==> config.mk <==
export PLATFORM = asap7
export DESIGN_NAME = seq_ctrl
export DESIGN_NICKNAME = d
export VERILOG_FILES = /design/src/rtl/seq_pkg.sv /design/src/rtl/seq_decode.sv /design/src/rtl/seq_ctrl.sv
export SDC_FILE = /design/constraint.sdc
export NUM_CORES = 1
export LEC_CHECK = 0
export ABC_AREA = 1
export BUFFER_PORTS_ARGS = -buffer_cell BUFx2_ASAP7_75t_R
export CELL_PAD_IN_SITES_DETAIL_PLACEMENT = 1
export CELL_PAD_IN_SITES_GLOBAL_PLACEMENT = 1
export CORE_ASPECT_RATIO = 0.6
export CORE_UTILIZATION = 44
export CORNER = BC
export CTS_BUF_LIST = BUFx2_ASAP7_75t_R BUFx4_ASAP7_75t_R BUFx8_ASAP7_75t_R
export CTS_CLUSTER_DIAMETER = 5
export DETAILED_ROUTE_END_ITERATION = 8
export MAX_ROUTING_LAYER = M5
export PLACE_DENSITY_LB_ADDON = 0.1
export SYNTH_ARGS = -nofsm -noshare
export SYNTH_HDL_FRONTEND = slang
export SYNTH_SLANG_ARGS = --single-unit
==> constraint.sdc <==
# times in ps, capacitances in fF
create_clock -name clk -period 250 [get_ports clk]
set_input_delay 25 -clock clk [delete_from_list [all_inputs] [get_ports clk]]
set_output_delay 25 -clock clk [all_outputs]
set_load 0.5 [all_outputs]
==> src/rtl/seq_pkg.sv <==
// Shared definitions for the 24-bit-instruction sequencer.
// Optional feature macro: SEQ_STEP_EN (adds the single-step PAUSE state).
package seq_pkg;

    // Instruction word layout
    localparam int IR_W    = 24;
    localparam int IMM_MSB = 23;
    localparam int IMM_LSB = 8;
    localparam int BSEL    = 7;
    localparam int RA_MSB  = 6;
    localparam int RA_LSB  = 5;
    localparam int RB_MSB  = 4;
    localparam int RB_LSB  = 3;
    localparam int OP      = 2;
    localparam int WA_MSB  = 1;
    localparam int WA_LSB  = 0;

    // ALU operation select
    localparam logic ALU_PASS = 1'b0;
    localparam logic ALU_ADD  = 1'b1;

    typedef enum logic [2:0] {
        ST_IDLE  = 3'd0,
        ST_FETCH = 3'd1,
        ST_EXEC  = 3'd2,
        ST_WB    = 3'd3,
`ifdef SEQ_STEP_EN
        ST_DONE  = 3'd4,
        ST_PAUSE = 3'd5
`else
        ST_DONE  = 3'd4
`endif
    } seq_state_e;

    // True while an instruction sequence is in progress.
    function automatic logic state_is_busy(input seq_state_e st);
        logic b;
        b = (st == ST_FETCH) || (st == ST_EXEC) || (st == ST_WB);
`ifdef SEQ_STEP_EN
        b = b || (st == ST_PAUSE);
`endif
        return b;
    endfunction

endpackage

==> src/rtl/seq_decode.sv <==
// Combinational split of the latched instruction word into register-file
// and ALU control fields.
module seq_decode
    import seq_pkg::*;
(
    input  logic [IR_W-1:0]          ir,
    output logic [1:0]               rf_ra,
    output logic [1:0]               rf_rb,
    output logic [1:0]               rf_wa,
    output logic                     alu_op,
    output logic                     alu_bsel,
    output logic [IMM_MSB-IMM_LSB:0] alu_imm
);

    // Pure field extraction; IR is stable for a whole instruction so these never glitch.
    always_comb begin
        rf_ra    = ir[RA_MSB:RA_LSB];
        rf_rb    = ir[RB_MSB:RB_LSB];
        rf_wa    = ir[WA_MSB:WA_LSB];
        alu_op   = ir[OP];
        alu_bsel = ir[BSEL];
        alu_imm  = ir[IMM_MSB:IMM_LSB];
    end

endmodule

==> src/rtl/seq_ctrl.sv <==
// Multi-cycle sequencer: owns the PC, latches instructions and strobes the
// register-file write. Runs addresses 0..LAST_ADDR on a start pulse.
// Optional feature macro: SEQ_STEP_EN (adds input step and a PAUSE state
// between instructions).
//
// state | meaning
// IDLE  | waiting for start after reset
// FETCH | imem_addr = pc, IR loads imem_d at end of cycle
// EXEC  | decode fields stable, external ALU settles
// WB    | rf_we high, pc advances, last address ends the run
// DONE  | run complete, waiting for start to rerun
// PAUSE | (SEQ_STEP_EN) waiting for step before next FETCH
module seq_ctrl
    import seq_pkg::*;
#(
    parameter logic [7:0] LAST_ADDR = 8'h16
) (
    input  logic        clk,
    input  logic        rst_n,
    input  logic        start,
`ifdef SEQ_STEP_EN
    input  logic        step,
`endif
    output logic [7:0]  imem_addr,
    input  logic [23:0] imem_d,
    output logic [1:0]  rf_ra,
    output logic [1:0]  rf_rb,
    output logic [1:0]  rf_wa,
    output logic        rf_we,
    output logic        alu_op,
    output logic        alu_bsel,
    output logic [15:0] alu_imm,
    output logic        busy,
    output logic        done,
    output logic [7:0]  pc
);

    seq_state_e      state_q, state_d;
    logic [7:0]      pc_q, pc_d;
    logic [IR_W-1:0] ir_q, ir_d;
    logic            rf_we_q, rf_we_d;
    logic            busy_q, busy_d;
    logic            done_q, done_d;

    // Next-state, PC and IR update; status flags are derived from the next state so they are registered.
    always_comb begin
        state_d = state_q;
        pc_d    = pc_q;
        ir_d    = ir_q;
        case (state_q)
            ST_IDLE, ST_DONE: begin
                if (start) begin
                    state_d = ST_FETCH;
                    pc_d    = 8'd0;
                end
            end
            ST_FETCH: begin
                ir_d    = imem_d;
                state_d = ST_EXEC;
            end
            ST_EXEC: begin
                state_d = ST_WB;
            end
            ST_WB: begin
                pc_d = pc_q + 8'd1;
                if (pc_q == LAST_ADDR) begin
                    state_d = ST_DONE;
                end else begin
`ifdef SEQ_STEP_EN
                    state_d = ST_PAUSE;
`else
                    state_d = ST_FETCH;
`endif
                end
            end
`ifdef SEQ_STEP_EN
            ST_PAUSE: begin
                if (step) begin
                    state_d = ST_FETCH;
                end
            end
`endif
            default: begin
                state_d = ST_IDLE;
            end
        endcase
        rf_we_d = (state_d == ST_WB);
        busy_d  = state_is_busy(state_d);
        done_d  = (state_d == ST_DONE);
    end

    // State and output registers with synchronous active-low reset.
    always_ff @(posedge clk) begin
        if (!rst_n) begin
            state_q <= ST_IDLE;
            pc_q    <= 8'd0;
            ir_q    <= '0;
            rf_we_q <= 1'b0;
            busy_q  <= 1'b0;
            done_q  <= 1'b0;
        end else begin
            state_q <= state_d;
            pc_q    <= pc_d;
            ir_q    <= ir_d;
            rf_we_q <= rf_we_d;
            busy_q  <= busy_d;
            done_q  <= done_d;
        end
    end

    seq_decode u_decode (
        .ir       (ir_q),
        .rf_ra    (rf_ra),
        .rf_rb    (rf_rb),
        .rf_wa    (rf_wa),
        .alu_op   (alu_op),
        .alu_bsel (alu_bsel),
        .alu_imm  (alu_imm)
    );

    assign imem_addr = pc_q;
    assign pc        = pc_q;
    assign rf_we     = rf_we_q;
    assign busy      = busy_q;
    assign done      = done_q;

endmodule
Word level (Yosys, flattened, before mapping):

Cells that the tools add are included.

* flip-flop bits (word level): 38
* bits of input ports: 27
* output and inout port bits: 43
* logic and storage cells: 28

* add/subtract/negate cells: 1
* eq/ne operators: 10
* muxes and demuxes: 5
* reduce and logical (&&, ||, !) cells: 6

Operators with widths (number)
* 8-bit case mux with 2 select lines: 1
* 3-bit by 2-bit == test with 1-bit output (second input constant): 4
* 3-bit case mux with 4 select lines: 1
* 8-bit by 1-bit adder with 8-bit output (second input constant): 1
* 8-bit by 5-bit == test with 1-bit output (second input constant): 1
* 8-bit 2-to-1 mux: 1
* 3-bit by 1-bit == test with 1-bit output (second input constant): 2
* 3-bit == test (second input constant): 2
* 3-bit 2-to-1 mux: 2
* 3-bit logical NOT: 1
* 1-bit logical OR: 2
* 2-bit != test (second input constant): 1
* 2-bit AND reduction: 1
* 2-bit nonzero test: 1
* 2-bit OR reduction: 1

Longest topological paths before layout:

Gate-level depths: netlist (run 1).

* depth in word-level cells: 6
* mapped depth: 7
* mapped depth without buffers: 7

Modules after synthesis:

A second synthesis (run 1) with hierarchy kept.

* cell total of the unflattened synthesis: 233
* area total of the unflattened synthesis: 29.102 um^2

Modules (own cells, without submodules)
* seq_ctrl: instances 1, cells each 209, area each 27.352 um^2
* seq_decode: instances 1, cells each 24, area each 1.750 um^2

Worst setup path after synthesis (run 1):

No wires, ideal clock.

* path type: register to register
* from: register state_q[2]
* to: register ir_q[19]
* arrival time: 132.9 ps
* data required time: 234.8 ps
* slack: 102.0 ps
* cell stages (with the launch flop): 8
* path buffers: 2
* period minus slack after synthesis: 148.0 ps
* path through: DFFHQNx1 -> INVx5 -> NOR2x2 -> AND2x4 -> INVx5 -> BUFx12f -> BUFx12f -> AOI21x1

* word-level cells in the longest chain between the ends: 1

Ends and longest elaborated chain
* start, declared: RTL line seq_ctrl.sv:38 `seq_state_e state_q, state_d;`
* start signal, assigned: RTL line seq_ctrl.sv:102 `state_q <= state_d;`
* 3-bit by 1-bit == test with 1-bit output: RTL line seq_ctrl.sv:50 `case (state_q)`
* end signal, assigned: RTL line seq_ctrl.sv:104 `ir_q <= ir_d;`
* end, declared: RTL line seq_ctrl.sv:40 `logic [IR_W-1:0] ir_q, ir_d;`

No other way between the ends.
A chain may end at the register's enable or synchronous reset.

Worst setup path after layout (run 1):

* from: register state_q[0]
* to: register ir_q[18]

The elaborated chain is that of the path after synthesis.

==> out/metrics.cfg, run 1 <==
[sta]
finalSetupTns_ps = 0
fmaxAchievable_mhz = 5460
rsz0062_at_grt = no
setup_violations = 0
min_period_ps = 183
slew_headroom = 0.737
finalCritPeriodShare = 0.733
worst_clock_skew_ps = 2.63
finalHoldViolCount = 0
slew_violations = 0
tightest_slew_ps = 84.2

[placement]
globalplace.congestion = 0.564
io_buffers = 69
place_area_um2 = 31.7
dpl.hpwl_um = 418

[pwr]
pwr_density_cell_nw_per_um2 = 16100
p_switching_uw = 175
p_comb_frac = 0.270
pwr-share-seq = 0.525
sw_frac_of_total = 0.318
power.share.clock = 0.205
leakage_nw = 18.7
p_int_uw = 374
max-vdd-ir-drop_v = 0.00638

[synth]
synth_cells = 209
syn_area_um2 = 27.4
synthArstFlopShare = 0
synth-main-ff-cell = DFFHQNx1
yosysSeqAreaShare = 0.394
yosys-top-cells-area = DFFHQNx1 (39%), OAI21x1 (12%), AOI21x1 (12%), INVx1 (5.9%), NAND2x1 (5.1%)
yosys-top-cells-count = DFFHQNx1 (37), INVx1 (37), OAI21x1 (28)
yosys_register_bits = 37
ys_types = 21
syn_avg_cell_area_um2 = 0.131
syn_nets = 236
synth_largest_area_cell = DFFHQNx1
yosys.area.top_type_share = 0.394
yosys_warnings = 1

[global_route]
grt_pass1_wl_um = 897
overflow = 0
grt_max_degree = 50
grt_usage = 0.0916
grt_pass1_vias = 1906

[critical_path]
regToRegStartpoint = state_q[0]$_SDFF_PN0_
reg2regPathDepth = 5
reg2reg_to = ir_q[18]$_SDFFE_PN0P_
critPathRequiredTime_ps = 276
path_max_fanout = 49
crit_path_end_kind = flop
crit_type = flop to flop
critPathLaunch = state_q[0]$_SDFF_PN0_
critPathLaunchType = flop
r2r_setup_slack_ps = 67
crit_arrival_ps = 209

[worst_hold_path]
hold_depth = 4
holdCritPathClass = input pin to flop
hold_path_end = ir_q[22]$_SDFFE_PN0P_
min_from = imem_d[22]

[clocking]
cts_tree = built
ctsHoldBuffers = 23
numCtsBuffers = 5
cts_root_buffer = BUFx2
clkLatencyLatePin_ps = 37
htreeDepth = 2
clockBufferDepth = 2
ctsResizeCount = 0
clock-sinks = 37
cts_setup_buffers = 0
clkTransAtPathRegs_ps = 25

[floorplanning]
dieArea_um2 = 98.7
chipWidth_um = 12.2
die-height_um = 8.11
ios = 70
core_um2 = 60.3
start_util = 0.454
rows = 22

[detailed_routing]
remaining_drc_errors = 0
wl_m2_um = 259
antenna_left = 0
viasPerCell = 5.71
wl_um = 539
drtIter0Drc = 31
dr_wl_m4_um = 54
dr_wl_m3_um = 198
detailroute.via_count = 1920
routedWlPerCell_um = 1.60
dr.pass1.iters = 2

[final_layout]
drive_gt1_frac = 0.414
fin_area_um2 = 34.0
nets = 318
area_growth_pct = 24.3
antenna_cells = 0

[flow_run]
cap_violations = 0

[outcome]
status = completed

registers in the layout, indices dropped and copies added (netlist names):
register   count
ir_q          24
imem_addr      8
state_q        3
busy           1
rf_we          1
worst max path at each step:
stage / endpoint / slack (ps) / cells past startpoint
floorplan: ir_q[19]$_SDFFE_PN0P_ / 102 / 7
global placement: ir_q[16]$_SDFFE_PN0P_ / 76 / 5
detailed placement: ir_q[18]$_SDFFE_PN0P_ / 74 / 5
CTS: ir_q[18]$_SDFFE_PN0P_ / 69 / 5
global route: ir_q[0]$_SDFFE_PN0P_ / 58 / 5
finish: ir_q[18]$_SDFFE_PN0P_ / 67 / 5
through the flow:
step / utilization / total power [mW] / hold slack (ps) / cells / worst slack (ps)
after global placement: 0.525 / 0.437 / 36.0 / 304 / 76.2
after floorplan: - / 0.411 / 27.4 / 209 / 102
after detailed placement: 0.525 / 0.438 / 36.2 / 304 / 74.1
final: 0.564 / 0.549 / 10.6 / 336 / 66.9
after CTS: 0.563 / 0.551 / 0.0500 / 335 / 69.2
after global routing: 0.564 / 0.568 / 9.13 / 336 / 58.0
placed cells by master, fill, tap and decap left out:
master	Yosys	layout
AO21x1	3	3
NOR3x1	2	2
INVx5	2	2
NAND3x1	5	5
INVx1	37	37
AND2x2	1	1
AOI21x1	27	27
NOR2x2	2	2
AND2x4	2	2
OA21x2	8	8
AND4x1	1	1
OAI21x1	28	28
INVx2	1	1
NOR2x1	15	15
BUFx6f	5	1
DFFHQNx1	37	37
NAND2x1	16	16
BUFx2	11	101
NAND2x2	3	3
power groups by stage:
| stage | registers [mW] | logic (mW) | clock network [mW] |
|---|---|---|---|
| 4_1_cts | 0.288 | 0.148 | 0.115 |
| 3_5_place_dp | 0.297 | 0.140 | 0 |
| 5_1_grt | 0.290 | 0.157 | 0.121 |
| 6_report | 0.288 | 0.148 | 0.113 |
| 3_3_place_gp | 0.297 | 0.139 | 0 |
| 2_1_floorplan | 0.293 | 0.118 | 0 |
kinds of logic (layout without fill, tap and decap cells):
group,count (synthesis),count (layout),synth area share
flops,37,37,0.394
compound gates,66,66,0.274
buf+inv,59,142,0.147
simple gates,47,47,0.184
critical path: stages, from the launching register on:
cell and delay [ps]:
DFFHQNx1 60, NOR2x2 22, AND2x4 22, INVx5 32
OAI21x1 15, AOI21x1 11
cell type report:
cell class                 count  area [um^2]
tap                           44         1.28
multi-input combinational    113         12.5
timing repair buffer          94         6.93
sequential                    37         10.8
fill                         472         26.3
clock buffer                   8        0.583
inverter                      40         1.88
routing by layer:
layer,up-vias,share of wire,global-route usage
M1,806,-,-
M2,978,0.48,0.179
M3,99,0.37,0.107
M4,37,0.10,0.0370
M5,0,0.050,0.0271
M6,0,0,-
M7,-,0,-
No activity file was read; power rests on OpenSTA's default activity.
==> run 2: changes to the inputs <==
--- a/config.mk
+++ b/config.mk
@@ -10,7 +10,7 @@
 export CELL_PAD_IN_SITES_DETAIL_PLACEMENT = 1
 export CELL_PAD_IN_SITES_GLOBAL_PLACEMENT = 1
 export CORE_ASPECT_RATIO = 0.6
-export CORE_UTILIZATION = 44
+export CORE_UTILIZATION = 41
 export CORNER = BC
 export CTS_BUF_LIST = BUFx2_ASAP7_75t_R BUFx4_ASAP7_75t_R BUFx8_ASAP7_75t_R
 export CTS_CLUSTER_DIAMETER = 5
==> constraint.sdc (replaced) <==
# times in ps, capacitances in fF
create_clock -name clk -period 170 [get_ports clk]
set_input_delay 17 -clock clk [delete_from_list [all_inputs] [get_ports clk]]
set_output_delay 17 -clock clk [all_outputs]
set_load 0.5 [all_outputs]
==> out/metrics.cfg, run 2 (synthesis results as in run 1) <==
[global_route]
grt_usage = 0.0902  ; -0.00147
overflow = 0  ; unchanged
grt_pass1_wl_um = 915  ; +2.0%
grt_pass1_vias = 1948  ; +2.2%
grt_max_degree = 18  ; -64%

[floorplanning]
chipWidth_um = 12.5  ; +3.0%
dieArea_um2 = 104  ; +5.8%
core_um2 = 65.1  ; +7.9%
die-height_um = 8.33  ; +2.7%
ios = 70  ; unchanged
rows = 23  ; +4.5%
start_util = 0.420  ; -0.0331

[sta]
rsz0062_at_grt = no
fmaxAchievable_mhz = 6150  ; +13%
setup_violations = 0  ; unchanged
worst_clock_skew_ps = 3.28  ; +0.651 ps
finalCritPeriodShare = 0.957  ; +0.225
finalHoldViolCount = 0  ; unchanged
slew_violations = 0  ; unchanged
tightest_slew_ps = 67.1  ; -17.2 ps
slew_headroom = 0.790  ; +0.0536
finalSetupTns_ps = 0  ; unchanged
min_period_ps = 163  ; -20.4 ps

[detailed_routing]
wl_um = 574  ; +6.5%
antenna_left = 0  ; unchanged
drtIter0Drc = 33  ; +6.5%
viasPerCell = 5.61  ; -1.8%
remaining_drc_errors = 0  ; unchanged
routedWlPerCell_um = 1.59  ; -0.88%
dr.pass1.iters = 2  ; unchanged
detailroute.via_count = 2025  ; +5.5%

[clocking]
clockBufferDepth = 2  ; unchanged
cts_tree = built
htreeDepth = 2  ; unchanged
numCtsBuffers = 5  ; unchanged
clkTransAtPathRegs_ps = 28  ; +3 ps
cts_root_buffer = BUFx2
clkLatencyLatePin_ps = 39  ; +2 ps
clock-sinks = 37  ; unchanged
cts_setup_buffers = 0  ; unchanged

[placement]
dpl.hpwl_um = 437  ; +4.7%
globalplace.congestion = 0.551  ; -2.4%
io_buffers = 69  ; unchanged
place_area_um2 = 32.7  ; +3.2%

[final_layout]
fin_area_um2 = 36.0  ; +6.0%
fill_cells = 506  ; +7.2%
drive_gt1_frac = 0.460  ; +0.0459
final_common_cell = BUFx2
area_growth_pct = 31.8
regMostFlops = ir_q
register_area_um2 = 10.8  ; +0.14%
mostFrequentLayoutCells = BUFx2 (112), INVx1 (37), DFFHQNx1 (36)
largest_register_ff_count = 24  ; unchanged
multi_input_comb_area_um2 = 12.5  ; unchanged
nets = 341  ; +7.2%
utilization = 0.554  ; -0.00982
antenna_cells = 0  ; unchanged

[critical_path]
critPathRequiredTime_ps = 199  ; -76 ps
crit_type = flop to flop
critPathLaunchType = flop
crit_arrival_ps = 192  ; -17 ps
path_max_fanout = 14  ; -71%
crit_path_end_kind = flop

[pwr]
pwr_density_cell_nw_per_um2 = 23100  ; +43%
leakage_nw = 20.8  ; +11%
max-vdd-ir-drop_v = 0.00830  ; +30%

[flow_run]
cap_violations = 0  ; unchanged

[worst_hold_path]
holdCritPathClass = input pin to flop

[outcome]
status = completed

==> run 2: path summary, 6_finish.rpt <==
path / start / end / slack, ps / depth (start not counted)
setup reg to reg: state_q[2]$_SDFF_PN0_ / ir_q[10]$_SDFFE_PN0P_ / 7 / 7
hold reg to reg: ir_q[10]$_SDFFE_PN0P_ / ir_q[10]$_SDFFE_PN0P_ / 37 / 1
setup / recovery: state_q[2]$_SDFF_PN0_ / ir_q[10]$_SDFFE_PN0P_ / 7 / 7
hold / removal: imem_d[1] / ir_q[1]$_SDFFE_PN0P_ / 2 / 4
==> run 2: critical path: stages, from the launching register on <==
cell and delay, ps:
DFFHQNx2 54, INVx5 11, NOR2x2 13, AND2x4 20
INVx5 11, BUFx6f 21, OAI21x1 10, AOI21x1 11
==> run 2: stage by stage <==
step / power, mW / hold WS, ps / cells / worst slack, ps
after global routing: 0.862 / 0.361 / 361 / 0.561
after global placement: 0.663 / 32.9 / 315 / 10.7
after detailed placement: 0.664 / 33.1 / 315 / 8.61
after floorplan: 0.605 / 19.4 / 209 / 22.0
after CTS: 0.833 / 0.121 / 351 / 7.69
final: 0.832 / 1.59 / 361 / 7.29
==> run 2: power by group <==
part	switching, mW	total [mW]	internal (mW)	leakage [nW]
logic	0.128	0.247	0.120	14.3
registers	0.0307	0.420	0.390	6.08
clock network	0.116	0.164	0.0484	0.348
total	0.275	0.832	0.558	20.8
==> run 2: area by class of cell <==
class | count | share of cell area
clock buffer | 5 | 0.0101
clock inverter | 3 | 0.00566
inverter | 40 | 0.0522
multi-input combinational | 113 | 0.348
sequential | 37 | 0.300
tap | 46 | 0.0372
timing repair buffer | 117 | 0.247
==> run 2: metal layers <==
layer  track usage  vias up  wire length, um
M7               -        -                0
M6               -        0                0
M5          0.0384        0               37
M4          0.0273       40               37
M3           0.109      103              230
M2           0.168     1030              268
M1               -      852                -
==> run 2: what timing repair did <==
item | in CTS | in global routing
resized for setup | 0 | 1
hold endpoints to repair | 24 | 10
hold buffers | 28 | 10
endpoints found under the setup margin | 0 | 1
